[src/rtl/infra_reset_sequencer.sv]
// infra_reset_sequencer
//
// Brings up the board clock/IDELAY infrastructure on the system clock. It waits
// for the clock generator lock to stay high long enough, holds the IDELAY
// controller in reset, then waits for its ready flag. A missing ready flag is
// retried a bounded number of times before the block gives up in FAULT. Once
// ready is seen, the design-wide reset is released.
//
// Ports:
//   sys_clk      in   system clock, the only clock of this block
//   sys_rst_n    in   asynchronous active-low reset
//   clk_lock     in   clock generator lock (asynchronous, synchronised here)
//   idelay_rdy   in   IDELAY controller ready (asynchronous, synchronised here)
//   soft_rst     in   synchronous single-cycle restart request
//   idelay_rst   out  IDELAY controller reset, active high
//   user_rst     out  design reset, active high
//   ready        out  high only in RUN
//   fault        out  high only in FAULT
//   retry_count  out  diagnostic retry counter, saturates at 3
//   state        out  encoded state: 0 WAIT_LOCK, 1 LOCK_STABLE, 2 DLY_RST,
//                     3 WAIT_RDY, 4 RUN, 5 FAULT
module infra_reset_sequencer #(
    parameter int unsigned LOCK_STABLE_CYCLES = 256,
    parameter int unsigned RST_HOLD_CYCLES    = 64,
    parameter int unsigned RDY_TIMEOUT        = 4096,
    parameter int unsigned MAX_RETRIES        = 3
) (
    input  logic       sys_clk,
    input  logic       sys_rst_n,
    input  logic       clk_lock,
    input  logic       idelay_rdy,
    input  logic       soft_rst,
    output logic       idelay_rst,
    output logic       user_rst,
    output logic       ready,
    output logic       fault,
    output logic [1:0] retry_count,
    output logic [2:0] state
);

    typedef enum logic [2:0] {
        StWaitLock   = 3'd0,
        StLockStable = 3'd1,
        StDlyRst     = 3'd2,
        StWaitRdy    = 3'd3,
        StRun        = 3'd4,
        StFault      = 3'd5
    } state_e;

    // Counter value on the last cycle of each timed state.
    localparam logic [15:0] LockLast    = 16'(LOCK_STABLE_CYCLES - 1);
    localparam logic [15:0] HoldLast    = 16'(RST_HOLD_CYCLES - 1);
    localparam logic [15:0] TimeoutLast = 16'(RDY_TIMEOUT - 1);
    localparam logic [1:0]  MaxRetries  = 2'(MAX_RETRIES);

    logic        lock_meta_q, lock_s;
    logic        rdy_meta_q, rdy_s;
    state_e      state_q, state_d;
    logic [15:0] cnt_q, cnt_d;
    logic [1:0]  retry_q, retry_d;
    logic [1:0]  used_q, used_d;
    logic        idelay_rst_q, user_rst_q, ready_q, fault_q;

    // Two-flop synchronisers for the asynchronous status inputs.
    always_ff @(posedge sys_clk or negedge sys_rst_n) begin
        if (!sys_rst_n) begin
            lock_meta_q <= 1'b0;
            lock_s      <= 1'b0;
            rdy_meta_q  <= 1'b0;
            rdy_s       <= 1'b0;
        end else begin
            lock_meta_q <= clk_lock;
            lock_s      <= lock_meta_q;
            rdy_meta_q  <= idelay_rdy;
            rdy_s       <= rdy_meta_q;
        end
    end

    function automatic logic [1:0] sat_inc(input logic [1:0] v);
        return (v == 2'd3) ? v : v + 2'd1;
    endfunction

    always_comb begin
        state_d = state_q;
        retry_d = retry_q;
        used_d  = used_q;
        cnt_d   = '0;

        if (!lock_s && state_q != StWaitLock && state_q != StFault) begin
            state_d = StWaitLock;
        end else if (soft_rst && state_q == StRun) begin
            state_d = StDlyRst;
            used_d  = '0;
        end else if (soft_rst) begin
            state_d = StWaitLock;
            retry_d = '0;
            used_d  = '0;
        end else begin
            case (state_q)
                StWaitLock: begin
                    if (lock_s) state_d = StLockStable;
                end
                StLockStable: begin
                    if (cnt_q == LockLast) state_d = StDlyRst;
                end
                StDlyRst: begin
                    if (cnt_q == HoldLast) state_d = StWaitRdy;
                end
                StWaitRdy: begin
                    // Ready wins over a timeout landing in the same cycle.
                    if (rdy_s) begin
                        state_d = StRun;
                        used_d  = '0;
                    end else if (cnt_q == TimeoutLast) begin
                        if (used_q < MaxRetries) begin
                            state_d = StDlyRst;
                            retry_d = sat_inc(retry_q);
                            used_d  = used_q + 2'd1;
                        end else begin
                            state_d = StFault;
                        end
                    end
                end
                StRun: begin
                    // RUN is only entered with rdy_s high, so a low rdy_s here is a fall.
                    if (!rdy_s) begin
                        state_d = StDlyRst;
                        retry_d = sat_inc(retry_q);
                    end
                end
                StFault: ;
                default: state_d = StWaitLock;
            endcase
        end

        if (state_d == state_q &&
            (state_q == StLockStable || state_q == StDlyRst || state_q == StWaitRdy)) begin
            cnt_d = cnt_q + 16'd1;
        end
    end

    always_ff @(posedge sys_clk or negedge sys_rst_n) begin
        if (!sys_rst_n) begin
            state_q      <= StWaitLock;
            cnt_q        <= '0;
            retry_q      <= '0;
            used_q       <= '0;
            idelay_rst_q <= 1'b1;
            user_rst_q   <= 1'b1;
            ready_q      <= 1'b0;
            fault_q      <= 1'b0;
        end else begin
            state_q      <= state_d;
            cnt_q        <= cnt_d;
            retry_q      <= retry_d;
            used_q       <= used_d;
            // Outputs decode the next state so they switch on the same edge as state.
            idelay_rst_q <= (state_d == StWaitLock) || (state_d == StLockStable) ||
                            (state_d == StDlyRst);
            user_rst_q   <= (state_d != StRun);
            ready_q      <= (state_d == StRun);
            fault_q      <= (state_d == StFault);
        end
    end

    assign idelay_rst  = idelay_rst_q;
    assign user_rst    = user_rst_q;
    assign ready       = ready_q;
    assign fault       = fault_q;
    assign retry_count = retry_q;
    assign state       = state_q;

endmodule

[config.mk]
export PLATFORM = asap7
export DESIGN_NAME = infra_reset_sequencer
export DESIGN_NICKNAME = d
export VERILOG_FILES = /design/src/rtl/infra_reset_sequencer.sv
export SDC_FILE = /design/constraint.sdc
export NUM_CORES = 1
export LEC_CHECK = 0
export BUFFER_PORTS_ARGS = -buffer_cell BUFx3_ASAP7_75t_R
export CAP_MARGIN = 20
export CELL_PAD_IN_SITES_DETAIL_PLACEMENT = 0
export CELL_PAD_IN_SITES_GLOBAL_PLACEMENT = 1
export CORE_MARGIN = 1.2
export CORE_UTILIZATION = 45
export CORNER = TC
export DETAILED_ROUTE_END_ITERATION = 16
export PLACE_DENSITY_LB_ADDON = 0.25
export SYNTH_ARGS = -nofsm -noshare
export SYNTH_HDL_FRONTEND = slang
export SYNTH_SLANG_ARGS = --single-unit
[constraint.sdc]
# times in ps, capacitances in fF
create_clock -name sys_clk -period 434 [get_ports sys_clk]
set_clock_uncertainty 20 [all_clocks]
set_input_delay 21.7 -clock sys_clk [delete_from_list [all_inputs] [get_ports sys_clk]]
set_output_delay 21.7 -clock sys_clk [all_outputs]
set_load 0.5 [all_outputs]
Word level (Yosys, flattened, before mapping)
Cells that the tools add are included.

word-level totals
  output and inout port bits = 9
  register bits after elaboration = 31
  input port bits = 5

cells by class
  bitwise operators = 2
  equal/unequal tests = 20
  reduce and logical (&&, ||, !) cells = 18
  add/subtract/negate cells = 3
  order comparisons = 1
  muxes and demuxes = 25

operators by type and width
  operator                                                            count
  3-bit two-way mux                                                   10
  2-bit two-way mux                                                   12
  3-bit inequality test (second input constant)                       6
  3-bit one-hot mux with 6 select lines                               1
  16-bit by 1-bit adder with 16-bit output (second input constant)    1
  16-bit by 12-bit == test with 1-bit output (second input constant)  1
  16-bit by 6-bit == test with 1-bit output (second input constant)   1
  16-bit by 8-bit == test with 1-bit output (second input constant)   1
  16-bit two-way mux                                                  1
  3-bit == test (second input constant)                               4
  3-bit by 2-bit == test with 1-bit output (second input constant)    3
  3-bit nonzero test                                                  3
  4-bit nonzero test                                                  2
  7-bit AND reduction                                                 1
  3-bit by 1-bit == test with 1-bit output (second input constant)    2
  3-bit zero test                                                     2
  2-bit by 1-bit adder with 2-bit output (second input constant)      2
  1-bit logical AND                                                   4
  1-bit logical OR                                                    4
  2-bit one-hot mux with 2 select lines                               1
  4-bit AND reduction                                                 1
  3-bit == test                                                       1
  2-bit == test (second input constant)                               1
  2-bit less-than comparator (second input constant)                  1
  other kinds (2)                                                     3

Logic depth before layout (Yosys ltp)
Gate-level depths: netlist of the first run.

  depth in word-level cells = 11
  gate-level depth with buffers = 11
  gate-level depth less buffers = 7

Least setup slack after synthesis of the first run
OpenSTA, ideal clock, no wires.

  kind = reg-to-reg
  from = reg cnt_q[0]
  to = reg cnt_q[10]
  required time = 391.9 ps
  arrival time = 382.2 ps
  cell stages (with the launch flop) = 12
  path buffers = 4
  slack = 9.6 ps
  clock period less this slack = 424.4 ps
  path through = DFFASRHQNx1 -> OR5x1 -> BUFx3 -> OR2x2 -> BUFx6f -> OR3x1 -> OA21x2 -> OA21x2 -> BUFx6f -> XNOR2x1 -> BUFx4f -> AND5x2

between the ends
  cells in the longest elaborated chain, start to end = 10
  elaborated cells between the ends (all ways) = 15
  those cells by class = add/sub (1); eq/ne (4); mux (9); reduce/logical (1)

ends and longest elaborated chain
  element                                     RTL line  source
  start: declaration                          59        logic [15:0] cnt_q, cnt_d;
  start signal: assignment                    154       cnt_q <= cnt_d;
  16-bit by 12-bit == test with 1-bit output  114       end else if (cnt_q == TimeoutLast) begin
  3-bit two-way mux                           114
  3-bit two-way mux                           111       if (rdy_s) begin
  3-bit one-hot mux with 6 select lines *     99        case (state_q)
  3-bit two-way mux *                         94        end else if (soft_rst) begin
  3-bit two-way mux *                         91        end else if (soft_rst && state_q == StRun) begin
  3-bit two-way mux *                         89        if (!lock_s && state_q != StWaitLock && state_q != StFault) begin
  net state_d[1]                              58        state_e state_q, state_d;
  3-bit == test *                             136       if (state_d == state_q &&
  1-bit logical AND *                         136
  16-bit two-way mux *                        136
  net cnt_d[10]                               59

The timed path passes the listed nets; every way through them passes the cells marked *.
A chain may end at the register's enable or synchronous reset.

Worst setup path after layout of the first run
  from = reg cnt_q[2]
  to = reg cnt_q[14]

between the ends
  cells in the longest elaborated chain, start to end = 10
  elaborated cells between the ends (all ways) = 15
  those cells by class = add/sub (1); eq/ne (4); mux (9); reduce/logical (1)

ends and longest elaborated chain
  element                                     RTL line
  16-bit by 12-bit == test with 1-bit output  114
  3-bit two-way mux                           114
  3-bit two-way mux                           111
  3-bit one-hot mux with 6 select lines       99
  3-bit two-way mux                           94
  3-bit two-way mux                           91
  3-bit two-way mux                           89
  3-bit == test                               136
  1-bit logical AND                           136
  16-bit two-way mux *                        136
  net cnt_d[14]                               59

Marked as above.

==> results of run 1 <==
==> cell type report <==
cell class                 instances  area [sq um]
multi-input combinational        107          12.3
fill                             299          23.6
tap                               54          1.57
inverter                          19         0.860
sequential                        31          11.8
timing repair buffer              31          2.51
tie                               31          1.36
clock buffer                       8         0.714
==> cells by family (layout without fill, tap and decap cells) <==
group,after synthesis,count (layout),share of synthesized area [%]
flip-flops,31,31,45.3
AND/OR/NAND/NOR,65,65,27.5
other,1,31,0.169
AO/OA/AOI/OAI,34,34,15.0
buffers and inverters,28,58,6.91
XOR/XNOR,8,8,5.06
==> Yosys cell counts (all sizes together) <==
master / instances
DFFASRHQN: 31
INV: 19
AND5: 12
AND4: 9
BUF: 9
NAND2: 9
AO21: 8
OA21: 8
AND3: 7
OR3: 7
OAI21: 6
AND2: 5
AOI21: 5
OR2: 5
OR4: 5
NOR2: 4
XNOR2: 4
XOR2: 4
OA211: 2
OAI22: 2
AO22: 1
AOI221: 1
NOR3: 1
OA31: 1
OR5: 1
TIEHI: 1
==> state kept, by name, indices dropped and copies added, names as in the netlist <==
| name | cells |
|---|---|
| cnt_q | 16 |
| fault | 1 |
| idelay_rst | 1 |
| lock_meta_q | 1 |
| lock_s | 1 |
| rdy_meta_q | 1 |
| rdy_s | 1 |
| ready | 1 |
| retry_count | 2 |
| state | 3 |
| used_q | 2 |
| user_rst | 1 |
==> path summary, 6_finish.rpt <==
kind / start / to
worst min-delay path: sys_rst_n / ready$_DFF_PN0_
max in group asynchronous: sys_rst_n / idelay_rst$_DFF_PN1_
worst max-delay path: cnt_q[2]$_DFF_PN0_ / cnt_q[14]$_DFF_PN0_
worst min register to register: rdy_meta_q$_DFF_PN0_ / rdy_s$_DFF_PN0_
worst max register to register: cnt_q[2]$_DFF_PN0_ / cnt_q[14]$_DFF_PN0_
min in group sys_clk: clk_lock / lock_meta_q$_DFF_PN0_
==> critical path: cells and delay by family (launching register included) <==
kind / cells / cell delay [ps]
xor+xnor: 1 / 61
simple gates: 4 / 187
compound gates: 2 / 58
flops: 1 / 74
==> per-stage QoR <==
step                      instances  hold slack (ps)
final                           281            0.805
after global routing            281             2.64
after CTS                       281             1.64
after detailed placement        259             5.82
after global placement          259             5.86
after floorplan                 197            -25.0
==> layer usage <==
layer  vias to the layer above  GRT usage [%]  routed length [um]  share of wire [%]
M5                           0           1.82                  12                2.5
M7                           -              0                   0                  0
M6                           0              0                   0                  0
M4                          14           2.00                  33                6.9
M3                          84           13.2                 253                 53
M1                         681              -                   -                  -
M2                        1029           12.7                 175                 37
==> timing repair <==
action	in CTS	in global routing
setup endpoints to repair	0	15
resized for setup	0	1
hold buffers	14	0
hold endpoints to repair	37	0
==> power breakdown <==
| part | switching, mW | total [mW] | internal [mW] |
|---|---|---|---|
| registers | 0.00292 | 0.0575 | 0.0546 |
| logic | 0.0245 | 0.0397 | 0.0152 |
| clock network | 0.0276 | 0.0534 | 0.0258 |
| total | 0.0550 | 0.151 | 0.0955 |
==> qor.txt, run 1 <==
CTS tree = done
worst-case clock buffer depth = 2
Syn Inst Count = 167
vias per cell = 6.43
cells on worst reg2reg path = 7
Post-Synthesis Cell Area = 25.9 sq um
Post-Layout Inst Area = 31.1 sq um
gpl congestion = 0.536
area post-placement = 29.4 sq um
DR DRC count = 0
setup TNS = 0 ps
most frequent cells in the layout = 31 x DFFASRHQNx1, 31 x TIEHIx1, 21 x BUFx2
Slew HR = 57.1%
Final Setup Violations = 0
htree depth = 2
largest net degree at the start of global routing = 32
num rows = 27
Yosys top cell area share = 45.3%
DR WL/cell = 1.69 um
Syn Area/Cell = 0.155 sq um
Setup WS post-layout = 9.53 ps
final wirelength = 475 um
vias in the first global route = 1,773
Worst Path Required = 447 ps
pre-CTS setup slack = 6.23 ps
Yosys cell types = 33
total CTS buffers = 5
Synth Warn # = 1
post-synthesis sequential element count = 31
first drt pass iteration count = 3
initial cell density of the core = 47.4%
Final Core Density = 56.8%
GRT Overall Usage = 6.16%
Tcrit/Tclk final = 97.8%
Pwr Total = 0.151 mW
status = finished clean
FF-to-FF setup slack = 10 ps
port bufs = 13
Final Hold Fails = 0
Hold Crit Class = in2async
# nets final = 231
startpoint type of the worst setup path = flop
Die Wd = 9.99 um
sequential fraction of the synthesis area = 45.3%
top post-synthesis cells by area = DFFASRHQNx1 45%, AND5x2 4.5%, AND5x1 3.6%, AND4x2 3.1%, OA21x2 3.1%
area growth from synthesis to layout = 19.9%
antenna-violating nets left = 0
total number of vias = 1,808
Leak = 21.8 nW
# clock sinks = 31
CP Cell Sequence = OR5x1 -> OR2x2 -> OR3x1 -> OA21x2 -> OA21x2 -> XNOR2x1 -> AND5x2
pwr/cell area = 4840 nW/um^2
RSZ-0062 raised after global routing = no
Setup Buffers After CTS = 0
critical path class = reg2reg
Slew @ Worst Pin = 137 ps
Core Footprint = 54.7 sq um
I/O pin count = 14
fmax = 2.36 GHz
post-layout min period = 424 ps
crit path DAT = 437 ps
first-pass GRT wire length = 800 um
Chip Height = 9.99 um
GRT Residual Overflow = 0
ANT cells = 0
Worst-Skew Late Latency = 51 ps
CP Max Fanout = 16
Setup crit end kind = flop
CP most frequent cell = OA21x2
delay of the slowest critical-path stage = 74 ps
Slowest-stage cell, CP = DFFASRHQNx1
layout cell share with drive strength beyond 1 = 35.7%
Synth area leader = DFFASRHQNx1
root buffer cell = BUFx2
Worst-path clk slew = 30 ps
Worst IR Drop VDD = 1.25 mV
hpwl dp = 333 um
full die area = 99.8 sq um
MaxCap Viol Count = 0
Slew Limit Fails = 0
initial DRC count = 36
No activity file was read; power rests on OpenSTA's default activity.
==> run 2: changes to the inputs <==
--- a/config.mk
+++ b/config.mk
@@ -14,6 +14,7 @@
 export CORNER = TC
 export DETAILED_ROUTE_END_ITERATION = 16
 export PLACE_DENSITY_LB_ADDON = 0.25
+export RECOVER_POWER = 50
 export SYNTH_ARGS = -nofsm -noshare
 export SYNTH_HDL_FRONTEND = slang
 export SYNTH_SLANG_ARGS = --single-unit
==> qor.txt, run 2 (synthesis results as in run 1) <==
M2 GRT Util = 12.7%
largest register by flop count = cnt_q
DR WL/cell = 1.69 um
GRT Residual Overflow = 0
Worst IR Drop VDD = 1.25 mV
total CTS buffers = 5
fmax = 2.36 GHz
most frequent cells in the layout = 31 x DFFASRHQNx1, 31 x TIEHIx1, 22 x BUFx2
Final Hold Fails = 0
Core Footprint = 54.7 sq um
post-layout min period = 424 ps
largest net degree at the start of global routing = 32
Final Instance Count excl. Fillers = 281
area post-placement = 29.4 sq um
port bufs = 13
area growth from synthesis to layout = 19.8%
startpoint type of the worst setup path = flop
FF-to-FF setup slack = 10 ps
Post-Layout Inst Area = 31.1 sq um
final wirelength = 475 um
RSZ-0062 raised after global routing = no
max reg flops = 16
GRT M3 Usage = 13.2%
initial DRC count = 36
critical path class = reg2reg
Slew HR = 57.1%
Chip Height = 9.99 um
status = finished clean
Worst-Skew Late Latency = 51 ps
vias per cell = 6.43
htree depth = 2
GR Layer Usage M4 = 2.00%
layout cell share with drive strength beyond 1 = 35.7%
Hold Crit Class = in2async
Worst Path Required = 447 ps
num rows = 27
CTS tree = done
crit path DAT = 437 ps
CP Max Fanout = 16
pwr/cell area = 4840 nW/um^2
Filler Cells Inserted = 300
Slew Limit Fails = 0
setup TNS = 0 ps
Most Used Layer, Global Route = M3
vias in the first global route = 1,773
Leak = 21.8 nW
# nets final = 231
initial cell density of the core = 47.4%
DR DRC count = 0
pre-CTS setup slack = 6.23 ps
# clock sinks = 31
Setup WS post-layout = 9.53 ps
gpl congestion = 0.536
antenna-violating nets left = 0
GRT Overall Usage = 6.16%
I/O pin count = 14
Placed Cells = 259
Slew @ Worst Pin = 137 ps
Setup crit end kind = flop
MaxCap Viol Count = 0
full die area = 99.8 sq um
worst-case clock buffer depth = 2
root buffer cell = BUFx2
first drt pass iteration count = 3
total number of vias = 1,808
ANT cells = 0
Final Setup Violations = 0
Final Core Density = 56.8%
Die Wd = 9.99 um
Worst-path clk slew = 30 ps
first-pass GRT wire length = 800 um
hpwl dp = 333 um
Tcrit/Tclk final = 97.8%
-- run 2: changes by cell type in the layout (fill, tap and decap cells not counted) --
cell / delta
BUFx2: +1
BUFx3: -1
-- run 2: stage by stage --
stage	power (mW)	hold WS (ps)
2_1_floorplan	0.0914	-25.0
3_3_place_gp	0.0954	5.86
3_5_place_dp	0.0964	5.82
4_1_cts	0.151	1.64
5_1_grt	0.155	3.81
6_report	0.150	2.22
-- run 2: power by group --
group          leakage (nW)  total, mW  internal (mW)  switching [mW]
combinational          16.3     0.0396         0.0151          0.0245
sequential             4.69     0.0575         0.0546         0.00292
clock                 0.784     0.0534         0.0258          0.0276
total                  21.8      0.150         0.0955          0.0550
-- run 2: area by class of cell --
type	count	area (sq um)	area share, %
Multi-Input combinational cell	107	12.3	39.7
Clock buffer	8	0.714	2.30
Tie cell	31	1.36	4.36
Sequential cell	31	11.8	37.8
Timing Repair Buffer	31	2.49	8.02
Tap cell	54	1.57	5.07
Inverter	19	0.860	2.77
-- run 2: worst paths after layout --
path | from | end | cells after the start
setup / recovery | cnt_q[2]$_DFF_PN0_ | cnt_q[14]$_DFF_PN0_ | 7
hold / removal | sys_rst_n | ready$_DFF_PN0_ | 3
setup reg to reg | cnt_q[2]$_DFF_PN0_ | cnt_q[14]$_DFF_PN0_ | 7
hold reg to reg | rdy_meta_q$_DFF_PN0_ | rdy_s$_DFF_PN0_ | 1
max in group asynchronous | sys_rst_n | idelay_rst$_DFF_PN1_ | 3
min in group sys_clk | clk_lock | lock_meta_q$_DFF_PN0_ | 5
-- run 2: repair_timing --
action / 4_1_cts / 5_1_grt
endpoints found under the setup margin: 0 / 15
setup buffers: 0 / 0
endpoints found under the hold margin: 37 / 0
hold buffers: 14 / 0
gates resized for setup: 0 / 1
-- run 2: metal layers --
layer	wire length, um	part of all wire, %	vias to the layer above
M1	-	-	681
M2	175	37	1029
M3	253	53	84
M4	33	6.9	14
M5	12	2.5	0
M6	0	0	0
M7	0	0	-
-- run 2: worst max-delay path, stage by stage (launching register included) --
cell         delay [ps]
DFFASRHQNx1          74
OR5x1                55
OR2x2                36
OR3x1                41
OA21x2               27
OA21x2               30
XNOR2x1              61
AND5x2               55
==> run 3: changes to the inputs <==
--- a/config.mk
+++ b/config.mk
@@ -5,6 +5,7 @@
 export SDC_FILE = /design/constraint.sdc
 export NUM_CORES = 1
 export LEC_CHECK = 0
+export ABC_AREA = 1
 export BUFFER_PORTS_ARGS = -buffer_cell BUFx3_ASAP7_75t_R
 export CAP_MARGIN = 20
 export CELL_PAD_IN_SITES_DETAIL_PLACEMENT = 0
@@ -14,7 +15,7 @@
 export CORNER = TC
 export DETAILED_ROUTE_END_ITERATION = 16
 export PLACE_DENSITY_LB_ADDON = 0.25
-export RECOVER_POWER = 50
+export RECOVER_POWER = 25
 export SYNTH_ARGS = -nofsm -noshare
 export SYNTH_HDL_FRONTEND = slang
 export SYNTH_SLANG_ARGS = --single-unit
==> constraint.sdc (replaced) <==
# times in ps, capacitances in fF
create_clock -name sys_clk -period 360 [get_ports sys_clk]
set_clock_uncertainty 20 [all_clocks]
set_input_delay 18 -clock sys_clk [delete_from_list [all_inputs] [get_ports sys_clk]]
set_output_delay 18 -clock sys_clk [all_outputs]
set_load 0.5 [all_outputs]
==> qor.txt, run 3 <==
CP most frequent cell = AOI21x1
MaxCap Viol Count = 0
CP endpoint = cnt_q[0]$_DFF_PN0_
Final Setup Violations = 0
first drt pass iteration count = 2
routed wl M3 = 245 um
top_reg_cell synth = DFFASRHQNx1
Tcrit/Tclk final = 96.9%
CP Cell Sequence = INVx3 -> OR3x2 -> NAND3x2 -> NAND2x1 -> AOI21x1 -> BUFx3 -> AOI21x1 -> OAI21x1 -> BUFx10 -> NOR3x1
pwr/cell area = 4740 nW/um^2
post-synthesis sequential element count = 31
antenna-violating nets left = 0
Slew HR = 54.2%
ANT cells = 0
top post-synthesis cells by area = DFFASRHQNx1 38%, NOR3x2 9.5%, NAND2x1 7.1%, NOR2x1 5.1%, NOR3x1 4.7%
Final Core Density = 57.8%
crit path DAT = 372 ps
Slew Limit Fails = 0
M2 wire length = 200 um
Core Footprint = 66.5 sq um
Worst-path clk slew = 32 ps
GRT Residual Overflow = 0
Post-Layout Inst Area = 38.4 sq um
pre-CTS setup slack = 6.41 ps
Syn Area/Cell = 0.154 sq um
Synth area leader = DFFASRHQNx1
GRT Overall Usage = 5.78%
Filler Cells Inserted = 354
worst-case clock buffer depth = 2
first-pass GRT wire length = 835 um
num rows = 30
Setup WS post-layout = 11.2 ps
Slew @ Worst Pin = 147 ps
# nets final = 288
port bufs = 13
cells on worst reg2reg path = 10
Pwr Total = 0.182 mW
Synth Warn # = 1
sequential fraction of the synthesis area = 38.1%
startpoint type of the worst setup path = flop
hpwl dp = 363 um
reg-to-reg endpoint = cnt_q[0]$_DFF_PN0_
setup TNS = 0 ps
# clock sinks = 31
Async S/R FF share, synth = 100%
Final Instance Count excl. Fillers = 344
Setup crit end kind = flop
DR WL/cell = 1.42 um
I/O pin count = 14
DR DRC count = 0
synth cell count leaders = 31 x DFFASRHQNx1, 25 x NAND2x1, 22 x INVx1
Chip Height = 10.7 um
most frequent cells in the layout = 31 x DFFASRHQNx1, 31 x TIEHIx1, 30 x BUFx3
Worst IR Drop VDD = 1.73 mV
total number of vias = 1,935
root buffer cell = BUFx2
WHS = 7.28 ps
FF/Latch Area = 11.8 sq um
critical path class = reg2reg
Hold Crit Class = in2reg
CP Max Fanout = 10
Syn Inst Count = 200
largest net degree at the start of global routing = 32
Final Hold Fails = 0
Yosys top cell area share = 38.1%
reg2reg start = state[1]$_DFF_PN0_
initial cell density of the core = 46.4%
Worst Path Required = 384 ps
CTS tree = done
vias per cell = 5.63
Die Wd = 10.7 um
max reg flops = 16
M4 WL post-DR = 24 um
Worst-Skew Late Latency = 52 ps
largest register by flop count = cnt_q
Yosys cell types = 26
post-layout min period = 349 ps
layout cell share with drive strength beyond 1 = 37.3%
total CTS buffers = 5
status = finished clean
area post-placement = 35.9 sq um
htree depth = 2
area growth from synthesis to layout = 24.5%
FF-to-FF setup slack = 11 ps
Worst Setup SP = state[1]$_DFF_PN0_
gpl congestion = 0.534
fmax = 2.87 GHz
delay of the slowest critical-path stage = 79 ps
RSZ-0062 raised after global routing = yes
Multi-input gate area = 17.2 sq um
count leader, synth = DFFASRHQNx1
Slowest-stage cell, CP = DFFASRHQNx1
Post-Synthesis Cell Area = 30.9 sq um
final wirelength = 487 um
vias in the first global route = 1,820
Leak = 30.0 nW
initial DRC count = 28
Placed Cells = 315
full die area = 114 sq um
-- run 3: changes by cell type after synthesis, moves of 5 or more --
| cell | delta |
|---|---|
| NOR3x1 | +8 |
| INVx1 | +5 |
| NOR2x1 | +14 |
| XNOR2x2 | +5 |
| AND4x2 | -7 |
| AND5x1 | -8 |
| OR2x2 | -5 |
| NAND2x1 | +16 |
| OA21x2 | -5 |
| OR4x1 | -5 |
| AND2x2 | +6 |
| AOI21x1 | +6 |
| NOR3x2 | +10 |
-- run 3: how the worst min path moves through the flow --
stage	startpoint	endpoint	slack, ps	depth (start not counted)
6_report	soft_rst	retry_count[1]$_DFFE_PN0P_	7	6
4_1_cts	soft_rst	retry_count[1]$_DFFE_PN0P_	6	6
3_3_place_gp	idelay_rdy	rdy_meta_q$_DFF_PN0_	2	1
2_1_floorplan	sys_rst_n	idelay_rst$_DFF_PN1_	-29	0
3_5_place_dp	idelay_rdy	rdy_meta_q$_DFF_PN0_	2	1
5_1_grt	soft_rst	retry_count[1]$_DFFE_PN0P_	6	6
-- run 3: per-layer routing --
metal  share of wire (%)  GRT usage [%]  up-vias
M1                     -              -      763
M2                    41           13.1     1109
M3                    50           11.6       47
M4                   4.9           1.51       16
M5                   3.5           1.94        0
M6                     0              0        0
M7                     0              0        -
-- run 3: cells by family after synthesis --
group | count (synthesis) | synth area share [%]
compound gates | 33 | 11.5
xor+xnor | 13 | 6.76
buf+inv | 29 | 6.38
flops | 31 | 38.1
other cells | 1 | 0.142
simple gates | 93 | 37.1
-- run 3: power by group --
| group | internal, mW | leakage [nW] | switching (mW) |
|---|---|---|---|
| logic | 0.0155 | 24.4 | 0.0239 |
| clock network | 0.0353 | 0.887 | 0.0358 |
| registers | 0.0681 | 4.71 | 0.00360 |
-- run 3: cell type report --
cell class / instances / area share, %
multi-input cells: 139 / 44.7
inverters: 25 / 3.15
well taps: 60 / 4.55
clock buffers: 8 / 2.05
repair buffers: 50 / 11.5
flip-flops and latches: 31 / 30.6
tie cells: 31 / 3.53
-- run 3: critical path: cells and delay by family, from the launching register on --
kind | cells | cell delay, ps
AOI/OAI and AO/OA | 3 | 55
buffers and inverters | 3 | 79
DFF | 1 | 79
and+or+nand+nor | 4 | 102
-- run 3: what timing repair did --
item | in CTS | in global routing
gates resized for setup | 0 | 4
endpoints found under the hold margin | 39 | 0
endpoints found under the setup margin | 0 | 16
hold buffers | 13 | 0
setup buffers | 0 | 8
